`src/rtl/hazard_stall_ctrl.sv`:
```
// -----------------------------------------------------------------------------
// hazard_stall_ctrl
//
// Central pipeline-stall sequencer for the 5-stage core.
//   * Load-use hazard detection: bubble select for the ID/EX control mux.
//   * Data-memory hold: freezes all pipeline registers and the PC while an
//     access in MEM has not been acknowledged. A hang is aborted after
//     MEM_TIMEOUT consecutive hold cycles (0 disables the timeout).
//   * PC / IF-ID write enables and the IF-ID flush for taken branches.
//
// Optional feature macro: HAZARD_PERF_CNT_EN
//   defined   -> stall_cnt_o / hold_cnt_o are saturating performance counters
//   undefined -> no counter registers, both outputs tied to 0
//
// Parameters
//   MEM_TIMEOUT  consecutive hold cycles before abort (0 = never abort)
//   CNT_W        width of the performance counters
//
// Ports
//   clk_i, rst_i          clock, synchronous active-high reset
//   ID_rs1_i, ID_rs2_i    source registers of the instruction in ID
//   EX_MemRead_i          instruction in EX is a load
//   EX_Rd_addr_i          destination of the instruction in EX
//   MEM_MemRead_i         load in MEM
//   MEM_MemWrite_i        store in MEM
//   mem_ready_i           data memory acknowledge, same cycle
//   branch_taken_i        branch resolved taken in ID
//   stall_o               zero the ID/EX control (bubble insert)
//   PCWrite_o             PC write enable
//   IFIDWrite_o           IF/ID write enable
//   flush_o               IF/ID flush
//   pipe_hold_o           freeze all pipeline registers and PC
//   err_o                 sticky memory-timeout flag (cleared only by reset)
//   stall_cnt_o           load-use bubble cycles
//   hold_cnt_o            memory-hold cycles
//   state_dbg_o           FSM state: 0 = RUN, 1 = WAIT, 2 = ABORT
//
// All control outputs are combinational from state and inputs (zero latency).
// Priority: memory hold > load-use > branch flush.
// -----------------------------------------------------------------------------
module hazard_stall_ctrl #(
  parameter int MEM_TIMEOUT = 16,
  parameter int CNT_W       = 16
) (
  input  logic             clk_i,
  input  logic             rst_i,
  input  logic [4:0]       ID_rs1_i,
  input  logic [4:0]       ID_rs2_i,
  input  logic             EX_MemRead_i,
  input  logic [4:0]       EX_Rd_addr_i,
  input  logic             MEM_MemRead_i,
  input  logic             MEM_MemWrite_i,
  input  logic             mem_ready_i,
  input  logic             branch_taken_i,
  output logic             stall_o,
  output logic             PCWrite_o,
  output logic             IFIDWrite_o,
  output logic             flush_o,
  output logic             pipe_hold_o,
  output logic             err_o,
  output logic [CNT_W-1:0] stall_cnt_o,
  output logic [CNT_W-1:0] hold_cnt_o,
  output logic [1:0]       state_dbg_o
);

  typedef enum logic [1:0] {
    ST_RUN   = 2'd0,
    ST_WAIT  = 2'd1,
    ST_ABORT = 2'd2
  } state_t;

  // Wait counter only has to reach MEM_TIMEOUT; keep at least one bit.
  localparam int             WCW         = (MEM_TIMEOUT < 2) ? 1 : $clog2(MEM_TIMEOUT + 1);
  localparam logic [WCW-1:0] TIMEOUT_VAL = WCW'(MEM_TIMEOUT);
  localparam bit             TIMEOUT_EN  = (MEM_TIMEOUT != 0);

  state_t         state_q, state_nxt;
  logic [WCW-1:0] wait_q, wait_nxt;
  logic           err_q;
  logic           err_set;
  logic           lu;
  logic           macc;
  logic           hold;

  assign lu   = EX_MemRead_i && (EX_Rd_addr_i != 5'd0) &&
                ((EX_Rd_addr_i == ID_rs1_i) || (EX_Rd_addr_i == ID_rs2_i));
  assign macc = MEM_MemRead_i | MEM_MemWrite_i;

  // ---------------------------------------------------------------------------
  // Next-state and output logic
  // ---------------------------------------------------------------------------
  always_comb begin
    state_nxt   = state_q;
    wait_nxt    = '0;
    err_set     = 1'b0;
    hold        = 1'b0;
    stall_o     = 1'b0;
    flush_o     = 1'b0;
    pipe_hold_o = 1'b0;
    PCWrite_o   = 1'b1;
    IFIDWrite_o = 1'b1;

    unique case (state_q)
      ST_RUN: begin
        hold = macc & ~mem_ready_i;
        if (hold) begin
          state_nxt = ST_WAIT;
          wait_nxt  = WCW'(1);
        end
      end
      ST_WAIT: begin
        // macc dropping while frozen should not happen; it counts as ready.
        hold = macc & ~mem_ready_i;
        if (hold) begin
          wait_nxt = (wait_q == '1) ? wait_q : wait_q + WCW'(1);
        end else begin
          state_nxt = ST_RUN;
        end
      end
      ST_ABORT: begin
        // Single release cycle: hold forced low whatever mem_ready_i says.
        state_nxt = ST_RUN;
      end
      default: begin
        state_nxt = ST_RUN;
      end
    endcase

    // Abort when the consecutive-hold count reaches the limit.
    if (hold && TIMEOUT_EN && (wait_nxt == TIMEOUT_VAL)) begin
      state_nxt = ST_ABORT;
      wait_nxt  = '0;
      err_set   = 1'b1;
    end

    // Output priority; reset releases everything in the same cycle.
    if (rst_i) begin
      stall_o     = 1'b0;
      pipe_hold_o = 1'b0;
    end else if (hold) begin
      pipe_hold_o = 1'b1;
      PCWrite_o   = 1'b0;
      IFIDWrite_o = 1'b0;
    end else if (lu) begin
      // A simultaneous taken branch is dropped; it re-resolves next cycle.
      stall_o     = 1'b1;
      PCWrite_o   = 1'b0;
      IFIDWrite_o = 1'b0;
    end else begin
      flush_o     = branch_taken_i;
    end
  end

  // ---------------------------------------------------------------------------
  // State registers
  // ---------------------------------------------------------------------------
  always_ff @(posedge clk_i) begin
    if (rst_i) begin
      state_q <= ST_RUN;
      wait_q  <= '0;
      err_q   <= 1'b0;
    end else begin
      state_q <= state_nxt;
      wait_q  <= wait_nxt;
      if (err_set) begin
        err_q <= 1'b1;
      end
    end
  end

  assign err_o       = err_q;
  assign state_dbg_o = state_q;

  // ---------------------------------------------------------------------------
  // Performance counters (saturating)
  // ---------------------------------------------------------------------------
`ifdef HAZARD_PERF_CNT_EN
  logic [CNT_W-1:0] stall_cnt_q;
  logic [CNT_W-1:0] hold_cnt_q;

  always_ff @(posedge clk_i) begin
    if (rst_i) begin
      stall_cnt_q <= '0;
      hold_cnt_q  <= '0;
    end else begin
      if (stall_o && (stall_cnt_q != '1)) begin
        stall_cnt_q <= stall_cnt_q + CNT_W'(1);
      end
      if (pipe_hold_o && (hold_cnt_q != '1)) begin
        hold_cnt_q <= hold_cnt_q + CNT_W'(1);
      end
    end
  end

  assign stall_cnt_o = stall_cnt_q;
  assign hold_cnt_o  = hold_cnt_q;
`else
  assign stall_cnt_o = '0;
  assign hold_cnt_o  = '0;
`endif

endmodule

```
`config.mk`:
```
export PLATFORM = ihp-sg13g2
export DESIGN_NAME = hazard_stall_ctrl
export DESIGN_NICKNAME = d
export VERILOG_FILES = /design/src/rtl/hazard_stall_ctrl.sv
export SDC_FILE = /design/constraint.sdc
export NUM_CORES = 1
export LEC_CHECK = 0
export BUFFER_PORTS_ARGS = -buffer_cell sg13g2_buf_2
export CORE_AREA = 25 25 88 91
export DETAILED_ROUTE_END_ITERATION = 8
export DIE_AREA = 0 0 113 116
export PLACE_DENSITY = 0.63
export RECOVER_POWER = 50
export SLEW_MARGIN = 5
export SYNTH_ARGS = -nofsm -noshare
export SYNTH_HDL_FRONTEND = slang
export SYNTH_SLANG_ARGS = --single-unit
export TNS_END_PERCENT = 10
```
`constraint.sdc`:
```
create_clock -name clk_i -period 0.9 [get_ports clk_i]
set_input_delay 0.135 -clock clk_i [delete_from_list [all_inputs] [get_ports clk_i]]
set_output_delay 0.135 -clock clk_i [all_outputs]
set_load 0.02 [all_outputs]
```
`ihp-sg13g2_excerpts/config.mk`:
```
# Excerpt of ihp-sg13g2/config.mk
# A value set with ?= is a default, which the design's own settings replace.
export DONT_USE_CELLS += \
sg13g2_lgcp_1 \
sg13g2_sighold \
sg13g2_slgcp_1 \
sg13g2_dfrbp_2
export IO_PLACER_V ?= Metal2
export IO_PLACER_H ?= Metal3
export CORE_MARGIN ?= 17.5
export PLACE_DENSITY ?= 0.65
export MIN_ROUTING_LAYER    ?= Metal2
export MAX_ROUTING_LAYER    ?= Metal5
```
`ihp-sg13g2_excerpts/tech.lef`:
```
# Excerpt of ihp-sg13g2/lef/sg13g2_tech.lef
LAYER Metal2
  TYPE ROUTING ;
  DIRECTION VERTICAL ;
  PITCH 0.48 ;
  WIDTH 0.20 ;
END Metal2
LAYER Metal3
  TYPE ROUTING ;
  DIRECTION HORIZONTAL ;
  PITCH 0.42 ;
  WIDTH 0.20 ;
END Metal3
LAYER Metal4
  TYPE ROUTING ;
  DIRECTION VERTICAL ;
  PITCH 0.48 ;
  WIDTH 0.20 ;
END Metal4
LAYER Metal5
  TYPE ROUTING ;
  DIRECTION HORIZONTAL ;
  PITCH 0.42 ;
  WIDTH 0.20 ;
END Metal5
# Excerpt of ihp-sg13g2/lef/sg13g2_stdcell.lef
SITE CoreSite
  CLASS CORE ;
  SIZE 0.48 BY 3.78 ;
END CoreSite
```
`ihp-sg13g2_excerpts/setRC.tcl`:
```
# Excerpt of ihp-sg13g2/setRC.tcl
# Resistance in kohm and capacitance in pF, per um of wire. Final timing uses extracted values instead.
set_layer_rc -layer Metal2 -resistance 2.53519E-03 -capacitance 1.69121E-04
set_layer_rc -layer Metal3 -resistance 1.54329E-03 -capacitance 1.82832E-04
set_layer_rc -layer Metal4 -resistance 6.31424E-04 -capacitance 1.66454E-04
set_layer_rc -layer Metal5 -resistance 6.84051E-04 -capacitance 8.57431E-05
set_wire_rc -signal -resistance 2.07259E-03 -capacitance 1.73072E-04
set_wire_rc -clock -resistance 2.48603E-03 -capacitance 1.44812E-04
```
`ihp-sg13g2_excerpts/cells.lib`:
```
/* Excerpt of the cell library that the flow read, with its values unchanged. Cells: for some kinds
   of gate, the type with the most total area after synthesis of the first run. It also covers part
   of the worst setup path after layout of the first run. Some of that path's arcs have their delay
   table, with only the index points near the path's slews and loads. Of an arc's conditions, only
   those that set its delay on the path are kept. Everything else is left out. */
/* ihp-sg13g2/lib/sg13g2_stdcell_typ_1p20V_25C.lib */
library (sg13g2_stdcell_typ_1p20V_25C) {
  delay_model : table_lookup;
  capacitive_load_unit (1,pf);
  leakage_power_unit : "1pW";
  time_unit : "1ns";
  voltage_unit : "1V";
  input_threshold_pct_fall : 50;
  input_threshold_pct_rise : 50;
  nom_temperature : 25;
  nom_voltage : 1.2;
  output_threshold_pct_fall : 50;
  output_threshold_pct_rise : 50;
  slew_lower_threshold_pct_fall : 20;
  slew_lower_threshold_pct_rise : 20;
  slew_upper_threshold_pct_fall : 80;
  slew_upper_threshold_pct_rise : 80;
  operating_conditions (sg13g2_stdcell_typ_1p20V_25C) {
    process : 1;
    temperature : 25;
    voltage : 1.2;
  }
  lu_table_template (TIMING_DELAY_7x7ds1) {
    variable_1 : input_net_transition;
    variable_2 : total_output_net_capacitance;
  }
  cell (sg13g2_a21oi_2) {
    area : 14.5152;
    pin (Y) {
      direction : "output";
      function : "!((A1*A2)+B1)";
      max_capacitance : 0.6;
      timing () {
        related_pin : "A2";
        timing_sense : negative_unate;
        timing_type : combinational;
        cell_rise (TIMING_DELAY_7x7ds1) {
          index_1 ("0.0966, 0.174");
          index_2 ("0.001, 0.0468, 0.078");
          values ( \
            "0.0785486, 0.218856, 0.309313", \
            "0.0945351, 0.246691, 0.338073" \
          );
        }
      }
    }
    pin (A1) {
      direction : "input";
      capacitance : 0.00581304;
    }
    pin (A2) {
      direction : "input";
      capacitance : 0.00608028;
    }
    pin (B1) {
      direction : "input";
      capacitance : 0.00564011;
    }
  }
  cell (sg13g2_buf_1) {
    area : 7.2576;
    cell_leakage_power : 110.317;
    pin (X) {
      direction : "output";
      function : "A";
      max_capacitance : 0.3;
    }
    pin (A) {
      direction : "input";
      capacitance : 0.00226339;
    }
  }
  cell (sg13g2_buf_8) {
    area : 23.5872;
    pin (X) {
      direction : "output";
      function : "A";
      max_capacitance : 2.4;
      timing () {
        related_pin : "A";
        timing_sense : positive_unate;
        timing_type : combinational;
        cell_fall (TIMING_DELAY_7x7ds1) {
          index_1 ("0.0186, 0.0966");
          index_2 ("0.001, 0.1872");
          values ( \
            "0.0630408, 0.128584", \
            "0.100198, 0.166951" \
          );
        }
      }
    }
    pin (A) {
      direction : "input";
      capacitance : 0.00856578;
    }
  }
  cell (sg13g2_dfrbpq_1) {
    area : 48.9888;
    cell_leakage_power : 510.516;
    pin (Q) {
      direction : "output";
      function : "IQ";
      max_capacitance : 0.3;
    }
    pin (CLK) {
      direction : "input";
      capacitance : 0.00276968;
    }
    pin (D) {
      direction : "input";
      capacitance : 0.00141962;
    }
    pin (RESET_B) {
      direction : "input";
      capacitance : 0.00508666;
    }
    ff (IQ,IQN) {
      clear : "RESET_B'";
      clocked_on : "CLK";
      next_state : "D";
    }
  }
  cell (sg13g2_nand3_1) {
    area : 9.072;
    pin (Y) {
      direction : "output";
      function : "!(A*B*C)";
      max_capacitance : 0.3;
      timing () {
        related_pin : "A";
        timing_sense : negative_unate;
        timing_type : combinational;
        cell_fall (TIMING_DELAY_7x7ds1) {
          index_1 ("0.0186, 0.0966");
          index_2 ("0.001, 0.0234");
          values ( \
            "0.0439296, 0.180243", \
            "0.0694206, 0.217081" \
          );
        }
      }
    }
    pin (A) {
      direction : "input";
      capacitance : 0.00287977;
    }
    pin (B) {
      direction : "input";
      capacitance : 0.00300949;
    }
    pin (C) {
      direction : "input";
      capacitance : 0.00297917;
    }
  }
  cell (sg13g2_nor3_2) {
    area : 16.3296;
    pin (Y) {
      direction : "output";
      function : "!(A+B+C)";
      max_capacitance : 0.6;
      timing () {
        related_pin : "A";
        timing_sense : negative_unate;
        timing_type : combinational;
        cell_rise (TIMING_DELAY_7x7ds1) {
          index_1 ("0.0186, 0.0966");
          index_2 ("0.001, 0.0468");
          values ( \
            "0.0698204, 0.274513", \
            "0.0948904, 0.301871" \
          );
        }
      }
    }
    pin (A) {
      direction : "input";
      capacitance : 0.00575969;
    }
    pin (B) {
      direction : "input";
      capacitance : 0.0057518;
    }
    pin (C) {
      direction : "input";
      capacitance : 0.00557185;
    }
  }
  cell (sg13g2_xor2_1) {
    area : 14.5152;
    cell_leakage_power : 184.817;
    pin (X) {
      direction : "output";
      function : "(A^B)";
      max_capacitance : 0.3;
      timing () {
        related_pin : "A";
        timing_sense : positive_unate;
        timing_type : combinational;
        when : "!B";
        cell_fall (TIMING_DELAY_7x7ds1) {
          index_1 ("0.0186, 0.0966, 0.174");
          index_2 ("0.001, 0.0234");
          values ( \
            "0.0876569, 0.14919", \
            "0.116582, 0.179129", \
            "0.136023, 0.200303" \
          );
        }
      }
    }
    pin (A) {
      direction : "input";
      capacitance : 0.00574527;
    }
    pin (B) {
      direction : "input";
      capacitance : 0.00513561;
    }
  }
}
```
**The excerpt's cells in the synthesized netlist of the first run**

Instances and area:

| cell type | number | area (um2) |
|---|---|---|
| dfrbpq_1 | 8 | 391.9 |
| buf_1 | 33 | 239.5 |
| xor2_1 | 6 | 87.1 |
| nand3_1 | 6 | 54.4 |
| nor3_2 | 1 | 16.3 |
| a21oi_2 | 1 | 14.5 |
| types not in the excerpt (17) | 38 | 353.8 |
| total | 93 | 1157.6 |

**Cell delays on the worst setup path of the routed design of the first run**

Loads are pin plus wire capacitance. Wire resistance can move a delay away from a plain table lookup.

- Path kind: input port to output port
- Arrival at the input port: 0.1350 ns

Arcs:

| cell type | timing arc | transitions | wire delay to the input (ns) | input slew (ns) | output load (pF) | cell delay (ns) |
|---|---|---|---|---|---|---|
| buf_8 | A -> X | fall -> fall | 0.0002 | 0.0003 | 0.0073 | 0.0565 |
| xor2_1 | A -> X | fall -> fall | 0.0001 | 0.0178 | 0.0080 | 0.1066 |
| nor3_2 | A -> Y | fall -> rise | 0.0001 | 0.0642 | 0.0057 | 0.1058 |
| nand3_1 | A -> Y | rise -> fall | 0.0001 | 0.0783 | 0.0094 | 0.1179 |
| a21oi_2 | A2 -> Y | fall -> rise | 0.0001 | 0.1047 | 0.0145 | 0.1220 |
| and2_1 | A -> X | rise -> rise | 0.0001 | 0.0882 | 0.0092 | 0.1204 |
| buf_8 | A -> X | rise -> rise | 0.0000 | 0.0502 | 0.0250 | 0.0805 |

- Arrival: 0.8458 ns
- Data required time: 0.7650 ns
- Path slack: -0.0808 ns

==> run_results.csv, run 1 <==
group,metric,value,unit
cells_and_area,drive_above_1_share,31.6,%
cts,clock_path_buffers,2,
timing,fin_crit_sh,109,%
min_path,min_path_type,"in2reg",
route,vias_per_cell,4.35,
grt,grt_pass1_wl,4760,um
grt,grtUsageTotal,3.55,%
cts,cts_buffers,3,
cells_and_area,diodes,0,
cells_and_area,nets,157,
cts,h-tree-depth,1,
floorplan,num_tap_cells,0,
cells_and_area,final_core_util,40.3,%
yosys,synthTopCellsByArea,"dfrbpq_1 34%, buf_1 21%, xor2_1 7.5%, xnor2_1 5.0%, nand3_1 4.7%",
power_and_ir_drop,finalPower,812,uW
grt,antenna_found_initial,0,
floorplan,chipWidth,113,um
flow_run,drv_cap,0,
yosys,syn_inst,93,
cts,postCtsSetupBuffers,0,
timing,drv_fanout,0,
route,drc,0,
cells_and_area,area_growth,39.5,%
worst_setup_path,crit_path_cell_trace,"buf_8 > xor2_1 > nor3_2 > nand3_1 > a21oi_2 > and2_1 > buf_8",
route,wirelength,3400,um
cts,clkSinkCount,8,
timing,tightest_slew,0.109,ns
power_and_ir_drop,ir_worst_vdd,1.71,mV
timing,slew_headroom,95.6,%
power_and_ir_drop,power_density,503,nW/um^2
worst_setup_path,crit_path_frequent_cell,"buf_8",
route,drt_pass1_iterations,4,
power_and_ir_drop,leakage,0.156,uW
placed_design,gp_congestion,0.595,
placed_design,place_hpwl,3040,um
worst_setup_path,worst-path-buf-inv,2,
cts,clk_pin_slew_worst_paths,0.05,ns
worst_setup_path,end_kind,"output pin",
yosys,yosys-top-cells-count,"33 x buf_1, 8 x dfrbpq_1, 6 x nand3_1, 6 x xor2_1, 5 x nor2_1",
yosys,synth_flop_cell,"dfrbpq_1",
timing,hold_viol,0,
cts,hold_buffers,0,
floorplan,die_h,116,um
cts,root_buffer,"buf_2",
cells_and_area,fillerInstances,267,
placed_design,portBuffers,29,
yosys,seq_area_frac_synth,33.9,%
timing,rsz0062_at_grt,"true",
grt,grt_pass1_vias,615,
timing,setup_slack,-0.0808,ns
timing,fin_setup_tns,-0.254,ns
floorplan,die_area,13100,um^2
worst_setup_path,crit_fanout,3,
route,ant_nets,0,
worst_setup_path,cp_top_family,"simple AND/OR/NAND/NOR gates",
route,via_count,578,
timing,finalSetupViolations,4,
floorplan,coreArea,4010,um^2
floorplan,row_count,17,
floorplan,start_util,28.9,%
timing,min_period,0.981,ns
grt,overflow,0,
yosys,synth_top_area_share,33.9,%
cts,clk_latency,0.15,ns
floorplan,io_pins,62,
yosys,synth.distinct_cells,23,
worst_setup_path,max_stage_delay,0.12,ns
yosys,ys_seq_elements,8,
worst_setup_path,worst_ep_required_time,0.76,ns
timing,fmax,1020,MHz
timing,clock_skew,0.00325,ns
run_status,outcome,"finished, violations left",
worst_setup_path,critPathKind,"in2out",
run_status,violations,"negative setup slack",
route,wire_per_inst,25.6,um
timing,drv_slew,0,
worst_setup_path,startpoint_type,"primary input",
worst_setup_path,slowest_stage,"nand3_1",
worst_setup_path,crit_arrival,0.85,ns
route,drt_iter0_drc,21,
yosys,avgSynthCellArea,12.4,um^2
yosys,yosys_warnings,1,
cts,cts_tree,"done",
grt,grt_max_degree,7,
yosys,synth_area,1160,um^2
yosys,synth.most_common_cell,"buf_1",
yosys,synth_area_leader_cell,"dfrbpq_1",
==> cell usage in the layout (no fill, tap or decap), types with 3 or more instances in the layout <==
cell      synthesis  layout
a21oi_1           4       3
nor3_2            1       3
nand3_1           6       6
nor2_1            5       5
xor2_1            6       6
buf_2             0      23
buf_1            33       6
dfrbpq_2          0       3
tielo             1      32
tiehi             1       8
o21ai_1           3       3
nand2_1           3       3
buf_8             0       6
dfrbpq_1          8       5
xnor2_1           4       4
inv_1             4       4
==> what timing repair did <==
action / CTS / global route
hold endpoints to repair: 0 / 0
resized for setup: 7 / 5
endpoints found under the setup margin: 5 / 8
pin swaps: 9 / 6
==> registers in the layout, indices dropped and copies added (netlist names) <==
signal       cells
err_o            1
state_dbg_o      2
wait_q           5
==> worst paths after layout <==
path	startpoint	end	slack [ns]	cells after the start
hold reg to reg	err_o	err_o	0.29	2
setup reg to reg	wait_q[0]	err_o	0.07	4
hold / removal	rst_i	err_o	0.11	2
setup / recovery	ID_rs2_i[2]	stall_o	-0.08	7
==> layer usage <==
metal   vias up  track usage, %  wire (um)
Metal1      313               -          -
Metal2      256            8.65       1840
Metal3        9            5.82       1510
Metal4        0               0         53
Metal5        -               0          0
==> report_power, final <==
part / switching, uW / total, uW / internal, uW
sequential: 2.95 / 489 / 486
clock: 70.5 / 136 / 65.8
combinational: 117 / 187 / 70.4
total: 190 / 812 / 622
==> stage by stage <==
| step | instance area, um^2 | instances | setup WS [ns] | hold slack [ns] |
|---|---|---|---|---|
| global placement | 1480 | 130 | -0.103 | 0.263 |
| finish | 1610 | 133 | -0.0808 | 0.108 |
| CTS | 1610 | 133 | -0.0684 | 0.105 |
| global route | 1610 | 133 | -0.129 | 0.104 |
| detailed placement | 1480 | 130 | -0.112 | 0.267 |
| floorplan | 1440 | 131 | 0.00187 | 0.188 |
==> logic make-up (layout without fill, tap and decap cells) <==
logic type	count (synthesis)	count (layout)	share of synthesized area, %
and+or+nand+nor	28	28	23.0
DFF	8	8	33.9
xor gates and xnor gates	10	10	12.5
other	2	40	1.25
AOI/OAI and AO/OA	8	8	6.74
buffers and inverters	37	39	22.6
==> final cells by class <==
class / instances / area (um^2) / area share, %
clock buffer: 3 / 27.2 / 1.69
inverter: 4 / 21.8 / 1.35
multi-input combinational: 46 / 512 / 31.7
sequential: 8 / 397 / 24.6
tie: 40 / 290 / 18.0
timing repair buffer: 32 / 367 / 22.7
Note: power is estimated with default switching activity, not from simulation.
==> inputs of run 2 (changes only) <==
--- a/config.mk
+++ b/config.mk
@@ -5,10 +5,12 @@
 export SDC_FILE = /design/constraint.sdc
 export NUM_CORES = 1
 export LEC_CHECK = 0
-export BUFFER_PORTS_ARGS = -buffer_cell sg13g2_buf_2
+export BUFFER_PORTS_ARGS = -buffer_cell sg13g2_buf_1
 export CORE_AREA = 25 25 88 91
+export CTS_CLUSTER_SIZE = 7
 export DETAILED_ROUTE_END_ITERATION = 8
 export DIE_AREA = 0 0 113 116
+export MAX_ROUTING_LAYER = Metal4
 export PLACE_DENSITY = 0.63
 export RECOVER_POWER = 50
 export SLEW_MARGIN = 5
==> run_results.csv, run 2 (synthesis gave the netlist of run 1 again) <==
group,metric,value,unit
cells_and_area,final_cell_mix,"32 x tielo, 20 x buf_1, 8 x buf_2, 8 x dfrbpq_1, 8 x tiehi",
cts,cts_buffers,3,
timing,tightest_slew,0.110,ns
route,ant_nets,0,
cells_and_area,seqCellArea,392,um^2
route,drt_iter0_drc,40,
route,wl_metal3,1490,um
route,via_count,557,
timing,finalSetupViolations,5,
route,drc,0,
placed_design,place_ws,-0.133,ns
cts,hold_buffers,0,
cells_and_area,fin_area,1600,um^2
route,drt_pass1_iterations,4,
cts,root_buffer,"buf_2",
timing,hold_viol,0,
worst_setup_path,startpoint_type,"primary input",
floorplan,die_area,13100,um^2
cells_and_area,final_common_cell,"tielo",
route,metal2Wirelength,1840,um
timing,clock_skew,0.00155,ns
timing,setup_slack,-0.0986,ns
route,vias_per_cell,4.19,
power_and_ir_drop,p_clk_share,17.6,%
floorplan,io_pins,62,
grt,antenna_found_initial,0,
timing,drv_slew,0,
cts,h-tree-depth,1,
cells_and_area,largest_reg_flops,5,
placed_design,dpl_cell_area,1430,um^2
worst_setup_path,max_stage_delay,0.13,ns
cts,clk_pin_slew_worst_paths,0.05,ns
timing,drv_fanout,0,
flow_run,drv_cap,0,
timing,slew_headroom,95.6,%
cells_and_area,multi_input_area,513,um^2
timing,fmax,1000,MHz
route,wire_per_inst,25.2,um
timing,rsz0062_at_grt,"true",
grt,grt_max_degree,7,
timing,fin_setup_tns,-0.320,ns
cells_and_area,drive_above_1_share,18.8,%
route,wirelength,3350,um
grt,grt_pass1_wl,4580,um
floorplan,chipWidth,113,um
worst_setup_path,critPathKind,"in2out",
worst_setup_path,crit_path_frequent_cell,"buf_8",
cells_and_area,diodes,0,
power_and_ir_drop,p_switching,196,uW
worst_setup_path,crit_arrival,0.86,ns
worst_setup_path,worst_ep_required_time,0.76,ns
floorplan,row_count,17,
placed_design,gp_congestion,0.745,
worst_setup_path,crit_fanout,3,
run_status,violations,"negative setup slack",
power_and_ir_drop,ir_worst_vdd,3.44,mV
cells_and_area,area_growth,38.2,%
placed_design,place_hpwl,2940,um
worst_setup_path,end_kind,"output pin",
cells_and_area,nets,157,
timing,min_period,0.999,ns
worst_setup_path,worst-path-buf-inv,2,
grt,grt_pass1_vias,594,
worst_setup_path,slowest_stage,"a21oi_2",
cts,cts_tree,"done",
cts,clock_path_buffers,2,
power_and_ir_drop,p_seq_share,59.9,%
cts,clkSinkCount,8,
power_and_ir_drop,power_density,508,nW/um^2
min_path,min_path_type,"in2reg",
placed_design,portBuffers,29,
power_and_ir_drop,intPower,617,uW
floorplan,start_util,28.9,%
route,highest_layer,"Metal4",
floorplan,coreArea,4010,um^2
cells_and_area,fillerInstances,261,
floorplan,die_h,116,um
power_and_ir_drop,p_comb_share,22.5,%
route,wl_metal4,18,um
floorplan,num_tap_cells,0,
grt,grtUsageTotal,4.68,%
power_and_ir_drop,power.share.switching,24.1,%
cells_and_area,top_register,"wait_q",
worst_setup_path,crit_path_cell_trace,"buf_8 > xor2_1 > nor3_2 > nand3_1 > a21oi_2 > and2_1 > buf_8",
grt,overflow,0,
cts,clk_latency,0.15,ns
timing,holdWs,0.120,ns
worst_setup_path,cp_top_family,"simple AND/OR/NAND/NOR gates",
timing,fin_crit_sh,111,%
run_status,outcome,"finished, violations left",
power_and_ir_drop,leakage,0.157,uW
run 2: final timing paths:
path                                     start   endpoint  slack (ns)  depth (start not counted)
worst min-delay path                     rst_i      err_o        0.12                          2
worst min register to register           err_o      err_o        0.29                          2
worst max-delay path               ID_rs2_i[2]    stall_o        -0.1                          7
worst max register to register  state_dbg_o[1]  wait_q[3]        0.04                          4
run 2: stage by stage:
step	cells	power (uW)	utilization, %
final	133	813	39.9
after global routing	133	847	39.9
after CTS	133	791	37.9
after detailed placement	130	638	35.7
after global placement	130	636	35.7
after floorplan	131	623	-
run 2: what timing repair did:
action | 4_1_cts | 5_1_grt
setup endpoints to repair | 5 | 7
gates resized for setup | 13 | 10
pin swaps | 8 | 8
setup buffers | 0 | 0
run 2: power by group through the flow:
stage | logic, uW | registers (uW) | clock network, uW
detailed placement | 144 | 494 | 0
floorplan | 128 | 495 | 0
finish | 183 | 487 | 143
CTS | 156 | 487 | 148
global placement | 142 | 494 | 0
global route | 200 | 486 | 161
run 2: final cells by class:
class	count	area share, %
Sequential cell	8	24.5
Multi-Input combinational cell	46	32.1
Timing Repair Buffer	32	22.2
Inverter	4	1.36
Tie cell	40	18.1
Clock buffer	3	1.70
run 2: routing by layer:
layer / up-vias / track usage, %
Metal4: 0 / 0
Metal5: - / -
Metal3: 9 / 5.54
Metal1: 312 / -
Metal2: 236 / 8.26
run 2: worst register-to-register path, stage by stage (launching register included):
cell,delay (ns)
dfrbpq_1,0.19
nor3_2,0.12
and2_1,0.17
nand2_2,0.13
nor3_2,0.11
